--- config.mk ---
export PLATFORM = ihp-sg13g2
export DESIGN_NAME = hazard_ctrl_flat
export DESIGN_NICKNAME = d
export VERILOG_FILES = /design/src/rtl/hazard_ctrl_pkg.sv /design/src/rtl/hazard_ctrl_if.sv /design/src/rtl/hazard_md_counter.sv /design/src/rtl/hazard_ctrl.sv /design/src/flat_wrapper.sv
export SDC_FILE = /design/constraint.sdc
export NUM_CORES = 1
export LEC_CHECK = 0
export ABC_AREA = 0
export BUFFER_PORTS_ARGS = -buffer_cell sg13g2_buf_2
export CORE_MARGIN = 20
export CORE_UTILIZATION = 50
export CTS_CLUSTER_SIZE = 6
export DETAILED_ROUTE_END_ITERATION = 8
export HOLD_SLACK_MARGIN = 0.1
export PLACE_DENSITY_LB_ADDON = 0.15
export SLEW_MARGIN = 5
export SYNTH_ARGS = -nofsm -noshare
export SYNTH_HDL_FRONTEND = slang
export SYNTH_SLANG_ARGS = --single-unit
--- constraint.sdc ---
create_clock -name clk -period 1.87 [get_ports clk]
set_input_delay 0.374 -clock clk [delete_from_list [all_inputs] [get_ports clk]]
set_output_delay 0.374 -clock clk [all_outputs]
set_load 0.02 [all_outputs]
--- src/rtl/hazard_ctrl_pkg.sv ---
// Shared types and defaults for the pipeline hazard/sequencing controller.
package hazard_ctrl_pkg;

  // Controller modes: normal issue, multiply/divide in flight, core stopped.
  typedef enum logic [1:0] {
    RUN     = 2'd0,
    MD_BUSY = 2'd1,
    HALT    = 2'd2
  } hc_state_t;

  localparam int DEF_MUL_CYCLES = 4;
  localparam int DEF_DIV_CYCLES = 16;
  localparam int DEF_CNT_W      = 5;

  // Architectural register number (R0..R15).
  typedef logic [3:0] reg_num_t;

  // Preload for the MD down-counter: the start cycle and the write-back
  // cycle are not counted, hence the -2.
  function automatic int md_preload(input logic is_div, input int mul_cycles,
                                    input int div_cycles);
    return (is_div ? div_cycles : mul_cycles) - 2;
  endfunction

endpackage

--- src/rtl/hazard_ctrl_if.sv ---
// ID/EX hazard inputs and pipeline control outputs of the hazard controller.
interface hazard_ctrl_if;
  import hazard_ctrl_pkg::*;

  logic        id_valid;
  reg_num_t    id_op1;
  reg_num_t    id_op2;
  logic        id_use1;
  logic        id_use2;
  logic        id_branch;
  logic        branch_taken;
  logic        id_muldiv;
  logic        id_is_div;
  logic        id_halt;
  logic        ex_memread;
  reg_num_t    ex_wreg;

  logic        stall;
  logic        bubble;
  logic        flush;
  logic        md_start;
  logic        md_div;
  logic        md_wb;
  logic        halted;
  logic [15:0] stall_cycles;

  // Pipeline side: presents ID/EX status, consumes the controls.
  modport master (
    output id_valid, id_op1, id_op2, id_use1, id_use2, id_branch,
           branch_taken, id_muldiv, id_is_div, id_halt, ex_memread, ex_wreg,
    input  stall, bubble, flush, md_start, md_div, md_wb, halted, stall_cycles
  );

  // Controller side.
  modport slave (
    input  id_valid, id_op1, id_op2, id_use1, id_use2, id_branch,
           branch_taken, id_muldiv, id_is_div, id_halt, ex_memread, ex_wreg,
    output stall, bubble, flush, md_start, md_div, md_wb, halted, stall_cycles
  );

endinterface

--- src/rtl/hazard_md_counter.sv ---
// Loadable down-counter tracking the remaining busy cycles of the MD unit.
module hazard_md_counter #(
  parameter int CNT_W = 5
) (
  input  logic             clk,
  input  logic             rst,
  input  logic             load,
  input  logic [CNT_W-1:0] load_val,
  input  logic             dec,
  output logic             zero
);

  logic [CNT_W-1:0] count_reg;

  // Load takes priority over decrement; the count never wraps below zero.
  always_ff @(posedge clk) begin
    if (rst) begin
      count_reg <= '0;
    end else if (load) begin
      count_reg <= load_val;
    end else if (dec && (count_reg != '0)) begin
      count_reg <= count_reg - CNT_W'(1);
    end
  end

  assign zero = (count_reg == '0);

endmodule

--- src/rtl/hazard_ctrl.sv ---
// Hazard controller: load-use stall, taken-branch flush, MD sequencing, halt,
// and a saturating count of stalled cycles.
module hazard_ctrl
  import hazard_ctrl_pkg::*;
#(
  parameter int MUL_CYCLES = DEF_MUL_CYCLES,
  parameter int DIV_CYCLES = DEF_DIV_CYCLES,
  parameter int CNT_W      = DEF_CNT_W
) (
  input  logic         clk,
  input  logic         rst,
  hazard_ctrl_if.slave bus
);

  hc_state_t        state_reg;
  hc_state_t        state_next;
  logic [15:0]      stall_cnt_reg;

  reg_num_t         src_op [2];
  logic [1:0]       src_use;
  logic [1:0]       src_hit;
  logic             load_use;

  logic             stall_c;
  logic             bubble_c;
  logic             flush_c;
  logic             start_c;
  logic             div_c;
  logic             wb_c;
  logic             halted_c;

  logic             md_zero;
  logic             md_dec;
  logic [CNT_W-1:0] md_load_val;

  assign src_op[0] = bus.id_op1;
  assign src_op[1] = bus.id_op2;
  assign src_use   = {bus.id_use2, bus.id_use1};

  // One comparator per source operand against the load's destination (R0 too).
  genvar gi;
  generate
    for (gi = 0; gi < 2; gi++) begin : g_src
      assign src_hit[gi] = src_use[gi] && (bus.ex_wreg == src_op[gi]);
    end
  endgenerate

  assign load_use = bus.ex_memread && bus.id_valid && (|src_hit);

  // State register.
  always_ff @(posedge clk) begin
    if (rst) begin
      state_reg <= RUN;
    end else begin
      state_reg <= state_next;
    end
  end

  // Next-state decode; ID inputs only matter while in RUN.
  always_comb begin
    state_next = state_reg;
    case (state_reg)
      RUN: begin
        if (load_use) begin
          state_next = RUN;
        end else if (bus.id_valid && bus.id_halt) begin
          state_next = HALT;
        end else if (bus.id_valid && bus.id_muldiv) begin
          state_next = MD_BUSY;
        end
      end
      MD_BUSY: begin
        if (md_zero) begin
          state_next = RUN;
        end
      end
      HALT:    state_next = HALT;
      default: state_next = RUN;
    endcase
  end

  // Output decode; everything is forced low while reset is held.
  always_comb begin
    stall_c  = 1'b0;
    bubble_c = 1'b0;
    flush_c  = 1'b0;
    start_c  = 1'b0;
    div_c    = 1'b0;
    wb_c     = 1'b0;
    halted_c = 1'b0;
    case (state_reg)
      RUN: begin
        if (load_use) begin
          stall_c  = 1'b1;
          bubble_c = 1'b1;
        end else if (bus.id_valid && bus.id_halt) begin
          stall_c  = 1'b1;
          bubble_c = 1'b1;
        end else if (bus.id_valid && bus.id_muldiv) begin
          stall_c  = 1'b1;
          bubble_c = 1'b1;
          start_c  = 1'b1;
          div_c    = bus.id_is_div;
        end else if (bus.id_valid && bus.id_branch && bus.branch_taken) begin
          flush_c  = 1'b1;
        end
      end
      MD_BUSY: begin
        // The MD instruction retires through md_wb and never enters EX.
        bubble_c = 1'b1;
        if (md_zero) begin
          wb_c    = 1'b1;
        end else begin
          stall_c = 1'b1;
        end
      end
      HALT: begin
        stall_c  = 1'b1;
        bubble_c = 1'b1;
        halted_c = 1'b1;
      end
      default: ;
    endcase
    if (rst) begin
      stall_c  = 1'b0;
      bubble_c = 1'b0;
      flush_c  = 1'b0;
      start_c  = 1'b0;
      div_c    = 1'b0;
      wb_c     = 1'b0;
      halted_c = 1'b0;
    end
  end

  assign md_load_val = CNT_W'(md_preload(bus.id_is_div, MUL_CYCLES, DIV_CYCLES));
  assign md_dec      = (state_reg == MD_BUSY) && !md_zero;

  hazard_md_counter #(
    .CNT_W (CNT_W)
  ) u_md_counter (
    .clk      (clk),
    .rst      (rst),
    .load     (start_c),
    .load_val (md_load_val),
    .dec      (md_dec),
    .zero     (md_zero)
  );

  // Count stalled cycles outside HALT, saturating at all-ones.
  always_ff @(posedge clk) begin
    if (rst) begin
      stall_cnt_reg <= '0;
    end else if (stall_c && (state_reg != HALT) && (stall_cnt_reg != 16'hFFFF)) begin
      stall_cnt_reg <= stall_cnt_reg + 16'd1;
    end
  end

  assign bus.stall        = stall_c;
  assign bus.bubble       = bubble_c;
  assign bus.flush        = flush_c;
  assign bus.md_start     = start_c;
  assign bus.md_div       = div_c;
  assign bus.md_wb        = wb_c;
  assign bus.halted       = halted_c;
  assign bus.stall_cycles = rst ? 16'd0 : stall_cnt_reg;

endmodule

--- src/flat_wrapper.sv ---
// flat-port wrapper written by rule: the top's interface ports become plain ports
module hazard_ctrl_flat import hazard_ctrl_pkg::*;
#(
  parameter int MUL_CYCLES = DEF_MUL_CYCLES,
  parameter int DIV_CYCLES = DEF_DIV_CYCLES,
  parameter int CNT_W      = DEF_CNT_W
)
  (clk, rst, bus_id_valid, bus_id_op1, bus_id_op2, bus_id_use1, bus_id_use2, bus_id_branch, bus_branch_taken, bus_id_muldiv, bus_id_is_div, bus_id_halt, bus_ex_memread, bus_ex_wreg, bus_stall, bus_bubble, bus_flush, bus_md_start, bus_md_div, bus_md_wb, bus_halted, bus_stall_cycles);
  hazard_ctrl_if bus_i ();
  input  logic clk;
  input  logic rst;
  input wire logic [$bits(bus_i.id_valid)-1:0] bus_id_valid;
  input wire logic [$bits(bus_i.id_op1)-1:0] bus_id_op1;
  input wire logic [$bits(bus_i.id_op2)-1:0] bus_id_op2;
  input wire logic [$bits(bus_i.id_use1)-1:0] bus_id_use1;
  input wire logic [$bits(bus_i.id_use2)-1:0] bus_id_use2;
  input wire logic [$bits(bus_i.id_branch)-1:0] bus_id_branch;
  input wire logic [$bits(bus_i.branch_taken)-1:0] bus_branch_taken;
  input wire logic [$bits(bus_i.id_muldiv)-1:0] bus_id_muldiv;
  input wire logic [$bits(bus_i.id_is_div)-1:0] bus_id_is_div;
  input wire logic [$bits(bus_i.id_halt)-1:0] bus_id_halt;
  input wire logic [$bits(bus_i.ex_memread)-1:0] bus_ex_memread;
  input wire logic [$bits(bus_i.ex_wreg)-1:0] bus_ex_wreg;
  output wire logic [$bits(bus_i.stall)-1:0] bus_stall;
  output wire logic [$bits(bus_i.bubble)-1:0] bus_bubble;
  output wire logic [$bits(bus_i.flush)-1:0] bus_flush;
  output wire logic [$bits(bus_i.md_start)-1:0] bus_md_start;
  output wire logic [$bits(bus_i.md_div)-1:0] bus_md_div;
  output wire logic [$bits(bus_i.md_wb)-1:0] bus_md_wb;
  output wire logic [$bits(bus_i.halted)-1:0] bus_halted;
  output wire logic [$bits(bus_i.stall_cycles)-1:0] bus_stall_cycles;
  assign bus_i.id_valid = bus_id_valid;
  assign bus_i.id_op1 = bus_id_op1;
  assign bus_i.id_op2 = bus_id_op2;
  assign bus_i.id_use1 = bus_id_use1;
  assign bus_i.id_use2 = bus_id_use2;
  assign bus_i.id_branch = bus_id_branch;
  assign bus_i.branch_taken = bus_branch_taken;
  assign bus_i.id_muldiv = bus_id_muldiv;
  assign bus_i.id_is_div = bus_id_is_div;
  assign bus_i.id_halt = bus_id_halt;
  assign bus_i.ex_memread = bus_ex_memread;
  assign bus_i.ex_wreg = bus_ex_wreg;
  assign bus_stall = bus_i.stall;
  assign bus_bubble = bus_i.bubble;
  assign bus_flush = bus_i.flush;
  assign bus_md_start = bus_i.md_start;
  assign bus_md_div = bus_i.md_div;
  assign bus_md_wb = bus_i.md_wb;
  assign bus_halted = bus_i.halted;
  assign bus_stall_cycles = bus_i.stall_cycles;
  hazard_ctrl #(.MUL_CYCLES(MUL_CYCLES), .DIV_CYCLES(DIV_CYCLES), .CNT_W(CNT_W)) u_core (.clk(clk), .rst(rst), .bus(bus_i));
endmodule
==> flow_summary.yaml, run 1 <==
logic_synthesis:
  yosysWarnings: 1
  ys_seq_elements: 23
  syn-cell-area_sq_um: 2710
  synth_ff_type: "dfrbpq_1"
  avgSynthCellArea_sq_um: 14.7
  synthTopCellsByArea: "dfrbpq_1 (42%), nor2_1 (6.4%), xnor2_1 (5.9%), a21oi_1 (5.4%), a221oi_1 (3.7%)"
  synth.distinct_cells: 25
  ys_seq_area_frac: 0.416
  yosysTopAreaCellShare: 0.416
  yosys.area.top_type: "dfrbpq_1"
  syn_inst: 184
clocking:
  htreeDepth: 2
  clk_pin_slew_worst_paths_ns: 0.04
  hold_buffers: 0
  cts.sinks: 23
  postCtsSetupBuffers: 0
  cts-resized-gates: 0
  clockBufferDepth: 2
  numCtsBuffers: 5
  root_buffer: "buf_4"
  insertion_delay_ns: 0.19
  cts_tree: "done"
sta:
  finalHoldViolCount: 0
  worstMarginPinSlew_ns: 0.219
  fin_skew_ns: 0.00290
  finalCritPeriodShare: 0.921
  max_slew_margin: 0.913
  whs_ns: 0.306
  slew_violations: 0
  fin_tns_setup_ns: 0
  fanout_violations: 0
  grt_setup_unrepaired: "false"
  setup_viol: 0
  fmax_mhz: 580
  finalCriticalPeriod_ns: 1.72
finish:
  final_cells: 263
  mostFrequentLayoutCells: "buf_2 (45), nor2_1 (24), dfrbpq_1 (23), tiehi (23)"
  finalNetCount: 287
  final_common_cell: "buf_2"
  seq_area_sq_um: 1130
  fin_area_sq_um: 3390
  fillers: 282
  diodes: 0
  drive_gt1_frac: 0.205
  largest_reg_flops: 16
  area_growth_pct: 24.9
  multi_input_area_sq_um: 1440
floorplanning:
  die_height_microns: 114
  die_x_microns: 114
  core_area_sq_um: 5000
  rows: 18
  initial_core_util: 0.542
  boundaryPins: 46
  nWellTaps: 0
  dieArea_sq_um: 12900
place:
  placed_area_sq_um: 3310
  hpwl_mm: 4.42
  gp_congestion: 0.506
  dp_cells: 257
  port_buffers: 45
drt:
  wl_per_cell_microns: 19.7
  wl_metal3_mm: 2.05
  wirelength_metal2_mm: 3.11
  drtIter0Drc: 44
  wl_metal4_microns: 23
  final_antenna_net_count: 0
  wl_mm: 5.19
  vias: 1365
  via_per_inst: 5.19
  dr.pass1.iters: 4
  drc_errors: 0
run:
  drv_cap: 0
power_and_ir_drop:
  powerDensity_nw_per_um2: 305
  power_mw: 1.03
  ir_drop_v: 0.00183
  cellLeakagePower_nw: 111
setup_path:
  start_kind: "input pin"
  worstPathArrival_ns: 1.35
  critPathMaxFanout: 4
  crit_type: "input pin to output pin"
  cp.required_ns: 1.50
  critPathCaptureType: "output pin"
global_routing:
  antenna_found_initial: 0
  overflow: 0
  grt_pass1_vias: 1414
  grt_pass1_wl_mm: 8.51
  gr-usage-all-layers: 0.0594
  grt_start_max_net_pins: 9
worst_hold_path:
  hp-class: "flop to flop"
run_status:
  status: "complete, no violations"
-- synthesized netlist by cell type (5+ instances only) --
| master | n |
|---|---|
| nor3_1 | 8 |
| o21ai_1 | 6 |
| nor2b_1 | 8 |
| xnor2_1 | 11 |
| mux2_1 | 5 |
| xor2_1 | 6 |
| nand2_1 | 13 |
| a21oi_1 | 16 |
| nand4_1 | 6 |
| nand3_1 | 11 |
| nor2_1 | 24 |
| inv_1 | 15 |
| a221oi_1 | 7 |
| dfrbpq_1 | 23 |
-- critical path: stages --
cell,delay (ns)
buf_2,0.07
xnor2_1,0.10
and4_1,0.12
a221oi_1,0.23
nand3_1,0.15
inv_1,0.10
and2_1,0.11
buf_2,0.09
-- power breakdown --
| group | switching, mW | total (mW) | internal [mW] |
|---|---|---|---|
| clock network | 0.106 | 0.206 | 0.100 |
| logic | 0.0695 | 0.123 | 0.0535 |
| registers | 0.0142 | 0.704 | 0.690 |
-- final cells by class --
class,instances,share of cell area
clock buffer,5,0.0214
multi-input combinational,139,0.424
sequential,23,0.333
tie,23,0.0493
timing repair buffer,57,0.146
clock inverter,1,0.00161
inverter,15,0.0241
-- logic make-up after synthesis --
group | count (synthesis) | synth area share
xor+xnor | 17 | 0.0910
flops | 23 | 0.416
other cells | 1 | 0.00268
buf+inv | 21 | 0.0515
mux | 5 | 0.0335
compound gates | 30 | 0.116
simple gates | 87 | 0.290
-- worst paths after layout --
check                           cells past startpoint                                             to  slack [ns]                                          start
worst max-delay path                                8                                     bus_md_div        0.15                                 bus_ex_wreg[0]
worst min-delay path                                2  u_core.u_md_counter.count_reg[4]$_SDFFE_PP0P_        0.31  u_core.u_md_counter.count_reg[4]$_SDFFE_PP0P_
worst max register to register                      7           u_core.stall_cnt_reg[7]$_SDFFE_PP0P_        0.50          u_core.stall_cnt_reg[10]$_SDFFE_PP0P_
worst min register to register                      2  u_core.u_md_counter.count_reg[4]$_SDFFE_PP0P_        0.31  u_core.u_md_counter.count_reg[4]$_SDFFE_PP0P_
-- per-layer routing --
layer   part of all wire  vias to the layer above  track usage
Metal5                 0                        -            0
Metal2              0.60                      572        0.161
Metal4            0.0044                        0            0
Metal1                 -                      787            -
Metal3              0.40                        6       0.0858
-- through the flow --
stage / setup WS [ns] / utilization
2_1_floorplan: 0.176 / -
5_1_grt: 0.00474 / 0.678
4_1_cts: 0.142 / 0.678
3_3_place_gp: 0.187 / 0.662
3_5_place_dp: 0.148 / 0.662
6_report: 0.147 / 0.678
Note: power is estimated with default switching activity, not from simulation.
==> run 2, diff against run 1 <==
--- a/config.mk
+++ b/config.mk
@@ -16,4 +16,5 @@
 export SLEW_MARGIN = 5
 export SYNTH_ARGS = -nofsm -noshare
 export SYNTH_HDL_FRONTEND = slang
+export SYNTH_HIERARCHICAL = 1
 export SYNTH_SLANG_ARGS = --single-unit
==> flow_summary.yaml, run 2 <==
run_status:
  status: "complete, no violations"
power_and_ir_drop:
  internal-power_uw: 828
  pwr-share-clk: 0.205
  ir_drop_v: 0.00346
  swShare: 0.178
  p_comb_frac: 0.117
  cellLeakagePower_nw: 131
  seq_power_share: 0.677
  p_sw_uw: 179
  powerDensity_nw_per_um2: 276
clocking:
  clockBufferDepth: 2
  cts_tree: "done"
  root_buffer: "buf_4"
  clk_pin_slew_worst_paths_ns: 0.04
  insertion_delay_ns: 0.19
  numCtsBuffers: 5
  hold_buffers: 0
  htreeDepth: 2
  cts.sinks: 23
global_routing:
  antenna_found_initial: 0
  gr-usage-all-layers: 0.0589
  grt_start_max_net_pins: 9
  grt_pass1_vias: 1575
  grt_pass1_wl_mm: 9.28
  overflow: 0
place:
  port_buffers: 45
  gp_congestion: 0.576
  hpwl_mm: 4.71
  place_ws_ns: 0.184
drt:
  final_antenna_net_count: 0
  drtIter0Drc: 86
  drc_errors: 0
  vias: 1512
  dr.pass1.iters: 4
  wl_per_cell_microns: 20.2
  wl_mm: 5.61
  via_per_inst: 5.44
logic_synthesis:
  yosysMostFrequentCell: "dfrbpq_1"
  synthTopCellsByArea: "dfrbpq_1 (38%), mux2_1 (7.3%), nor2_1 (5.4%), xor2_1 (3.9%), nor2b_1 (3.7%)"
  syn-cell-area_sq_um: 2970
  yosysTopAreaCellShare: 0.379
  synth.distinct_cells: 36
  avgSynthCellArea_sq_um: 14.9
  syn_inst: 199
  synthTopCellsByCount: "dfrbpq_1 (23), nor2_1 (22), inv_1 (17)"
  yosys.area.top_type: "dfrbpq_1"
  yosysWarnings: 5
  synth_ff_type: "dfrbpq_1"
  ys_seq_elements: 23
  ys_seq_area_frac: 0.379
sta:
  worstMarginPinSlew_ns: 0.338
  max_slew_margin: 0.865
  slew_violations: 0
  fmax_mhz: 589
  setup_ws_ns: 0.172
  finalCriticalPeriod_ns: 1.70
  fanout_violations: 0
  fin_tns_setup_ns: 0
  setup_viol: 0
  grt_setup_unrepaired: "false"
  fin_skew_ns: 0.00540
  finalHoldViolCount: 0
  finalCritPeriodShare: 0.908
floorplanning:
  core_area_sq_um: 5520
  initial_core_util: 0.538
  die_x_microns: 117
  die_height_microns: 117
  boundaryPins: 46
  nWellTaps: 0
  dieArea_sq_um: 13700
  rows: 19
finish:
  drive_gt1_frac: 0.227
  final_util: 0.661
  largest_reg_flops: 16
  multi_input_area_sq_um: 1660
  final_common_cell: "buf_2"
  fillers: 309
  diodes: 0
  mostFrequentLayoutCells: "buf_2 (45), tiehi (24), dfrbpq_1 (23), nor2_1 (22), inv_1 (18)"
  finalNetCount: 302
  area_growth_pct: 22.7
  seq_area_sq_um: 1130
setup_path:
  start_kind: "input pin"
  worstPathArrival_ns: 1.32
  cp.required_ns: 1.50
  critPathCaptureType: "output pin"
  crit_type: "input pin to output pin"
  critPathMaxFanout: 4
worst_hold_path:
  hp-class: "flop to flop"
run:
  drv_cap: 0
run 2: changes by cell type after synthesis, moves of 4 or more:
cell / change
a21oi_1: -9
mux2_1: +7
nand2_1: -8
nor2b_1: +4
xnor2_1: -7
run 2: through the flow:
stage | hold WS [ns] | total power, mW | cell area, sq um | cells
6_report | 0.356 | 1.01 | 3650 | 278
5_1_grt | 0.380 | 1.04 | 3650 | 278
3_5_place_dp | 0.345 | 0.807 | 3560 | 272
2_1_floorplan | 0.292 | 0.767 | 3140 | 222
3_3_place_gp | 0.345 | 0.806 | 3560 | 272
4_1_cts | 0.359 | 1.01 | 3630 | 278
run 2: worst paths after layout:
kind                                                            from                               endpoint  slack, ns  cells after the start
worst max register to register  u_core/stall_cnt_reg[1]$_SDFFE_PP0P_  u_core/stall_cnt_reg[10]$_SDFFE_PP0P_       0.45                      5
worst max-delay path                                  bus_ex_wreg[0]                             bus_md_div       0.17                      7
worst min-delay path            u_core/stall_cnt_reg[8]$_SDFFE_PP0P_   u_core/stall_cnt_reg[8]$_SDFFE_PP0P_       0.36                      2
worst min register to register  u_core/stall_cnt_reg[8]$_SDFFE_PP0P_   u_core/stall_cnt_reg[8]$_SDFFE_PP0P_       0.36                      2
run 2: cell type report:
class,count,share of cell area
Multi-Input combinational cell,149,0.456
Sequential cell,23,0.309
Timing Repair Buffer,57,0.136
Tie cell,26,0.0518
Inverter,17,0.0254
Clock buffer,5,0.0199
Clock inverter,1,0.00149
run 2: per-layer routing:
metal	routed length, microns	part of all wire	track usage	vias up
Metal3	2860	0.51	0.107	21
Metal5	0	0	0	-
Metal4	103	0.018	0	0
Metal2	2650	0.47	0.131	652
Metal1	-	-	-	839
run 2: logic make-up (layout without fill, tap and decap cells):
group	after synthesis	count (layout)	synth area share
xor+xnor	12	12	0.0586
buf+inv	24	80	0.0568
other cells	3	26	0.00733
flops	23	23	0.379
simple gates	96	96	0.316
mux	12	12	0.0733
compound gates	29	29	0.108
run 2: repair_timing:
item                       in CTS  in global routing
setup buffers                   0                  0
setup endpoints to repair       0                  1
gates resized for setup         0                  1
run 2: critical path, cell delays in order:
cell and delay (ns):
buf_2 0.07, xnor2_1 0.09, and3_1 0.12, a221oi_1 0.24, and3_1 0.22, and2_1 0.11
buf_2 0.10
run 2: power by group through the flow:
stage	sequential (mW)	clock [mW]	combinational (mW)
global route	0.683	0.230	0.131
finish	0.682	0.207	0.118
detailed placement	0.691	0	0.116
CTS	0.682	0.213	0.117
global placement	0.691	0	0.115
floorplan	0.689	0	0.0780
==> run 3, diff against run 2 <==
--- a/config.mk
+++ b/config.mk
@@ -12,7 +12,7 @@
 export CTS_CLUSTER_SIZE = 6
 export DETAILED_ROUTE_END_ITERATION = 8
 export HOLD_SLACK_MARGIN = 0.1
-export PLACE_DENSITY_LB_ADDON = 0.15
+export PLACE_DENSITY = 0.76
 export SLEW_MARGIN = 5
 export SYNTH_ARGS = -nofsm -noshare
 export SYNTH_HDL_FRONTEND = slang
==> flow_summary.yaml, run 3 (synthesized netlist as in run 2, its figures left out) <==
global_routing:
  grt_pass1_wl_mm: 9.42
  grt_start_max_net_pins: 9
  gr-usage-all-layers: 0.0598
  overflow: 0
  antenna_found_initial: 0
  grt_pass1_vias: 1576
drt:
  wl_mm: 5.62
  dr.pass1.iters: 4
  via_per_inst: 5.37
  wl_per_cell_microns: 20.2
  vias: 1494
  drtIter0Drc: 56
  final_antenna_net_count: 0
  drc_errors: 0
power_and_ir_drop:
  ir_drop_v: 0.00340
  cellLeakagePower_nw: 131
  powerDensity_nw_per_um2: 277
finish:
  seq_area_sq_um: 1130
  drive_gt1_frac: 0.223
  largest_reg_flops: 16
  diodes: 0
  finalNetCount: 302
  mostFrequentLayoutCells: "buf_2 (45), tiehi (24), dfrbpq_1 (23), nor2_1 (22), inv_1 (18)"
  area_growth_pct: 22.4
  fillers: 308
  multi_input_area_sq_um: 1650
  final_common_cell: "buf_2"
clocking:
  cts-resized-gates: 0
  htreeDepth: 2
  cts.sinks: 23
  cts_tree: "done"
  insertion_delay_ns: 0.19
  postCtsSetupBuffers: 0
  root_buffer: "buf_4"
  clk_pin_slew_worst_paths_ns: 0.04
  clockBufferDepth: 2
  numCtsBuffers: 5
  hold_buffers: 0
sta:
  fin_tns_setup_ns: 0
  fmax_mhz: 590
  setup_viol: 0
  slew_violations: 0
  max_slew_margin: 0.861
  fanout_violations: 0
  fin_skew_ns: 0.00523
  worstMarginPinSlew_ns: 0.348
  setup_ws_ns: 0.174
  finalCritPeriodShare: 0.907
  finalHoldViolCount: 0
  finalCriticalPeriod_ns: 1.70
  grt_setup_unrepaired: "false"
setup_path:
  r2r_setup_slack_ns: 0.44
  slowest_delay_ns: 0.31
  critPathCaptureType: "output pin"
  r2r_cells: 5
  worstPathArrival_ns: 1.32
  critPathMaxFanout: 4
  cp_slowest_cell: "a221oi_1"
  cp.required_ns: 1.50
  crit_type: "input pin to output pin"
  crit_chain: "buf_2, xnor2_1, and3_1, a221oi_1, nor2_1, a21o_1, buf_2"
  start_kind: "input pin"
  cp_common_cell: "buf_2"
floorplanning:
  nWellTaps: 0
  initial_core_util: 0.538
  die_x_microns: 117
  die_height_microns: 117
  core_area_sq_um: 5520
  rows: 19
  boundaryPins: 46
  dieArea_sq_um: 13700
run_status:
  status: "complete, no violations"
run:
  drv_cap: 0
place:
  hpwl_mm: 4.66
  gp_congestion: 0.502
  port_buffers: 45
  place_ws_ns: 0.147
worst_hold_path:
  worstHoldPathCells: 2
  hp-class: "flop to flop"
## run 3: critical path: cells and delay by family
| family | cells | cell delay, ns |
|---|---|---|
| compound gates | 2 | 0.44 |
| xor+xnor | 1 | 0.10 |
| buf+inv | 2 | 0.17 |
| simple gates | 2 | 0.24 |
## run 3: per-layer routing
metal,share of wire,up-vias,GRT usage,wire length (microns)
Metal1,-,838,-,-
Metal2,0.57,648,0.155,3180
Metal3,0.43,8,0.0921,2410
Metal4,0.0045,0,0,25
Metal5,0,-,0,0
## run 3: metrics by stage
step                      instances  area [sq um]   util  hold slack, ns  power (mW)
after floorplan                 222          3140      -           0.292       0.767
after global placement          272          3560  0.645           0.328       0.806
after detailed placement        272          3560  0.645           0.324       0.808
after CTS                       278          3630  0.659           0.337        1.01
after global routing            278          3630  0.659           0.358        1.05
final                           278          3630  0.659           0.340        1.01
## run 3: path summary, 6_finish.rpt
check | from | endpoint
worst min register to register | u_core/stall_cnt_reg[8]$_SDFFE_PP0P_ | u_core/stall_cnt_reg[8]$_SDFFE_PP0P_
worst max register to register | u_core/stall_cnt_reg[1]$_SDFFE_PP0P_ | u_core/stall_cnt_reg[10]$_SDFFE_PP0P_
worst max-delay path | bus_ex_wreg[0] | bus_stall
worst min-delay path | u_core/stall_cnt_reg[8]$_SDFFE_PP0P_ | u_core/stall_cnt_reg[8]$_SDFFE_PP0P_
## run 3: layout make-up
type                            instances  area share
Clock buffer                            5      0.0200
Tie cell                               26      0.0519
Clock inverter                          1     0.00150
Inverter                               17      0.0255
Timing Repair Buffer                   57       0.136
Sequential cell                        23       0.310
Multi-Input combinational cell        149       0.455
## run 3: report_power, final
group	switching, mW	total, mW	internal (mW)
Sequential	0.00619	0.683	0.677
Combinational	0.0660	0.118	0.0515
Clock	0.105	0.205	0.100
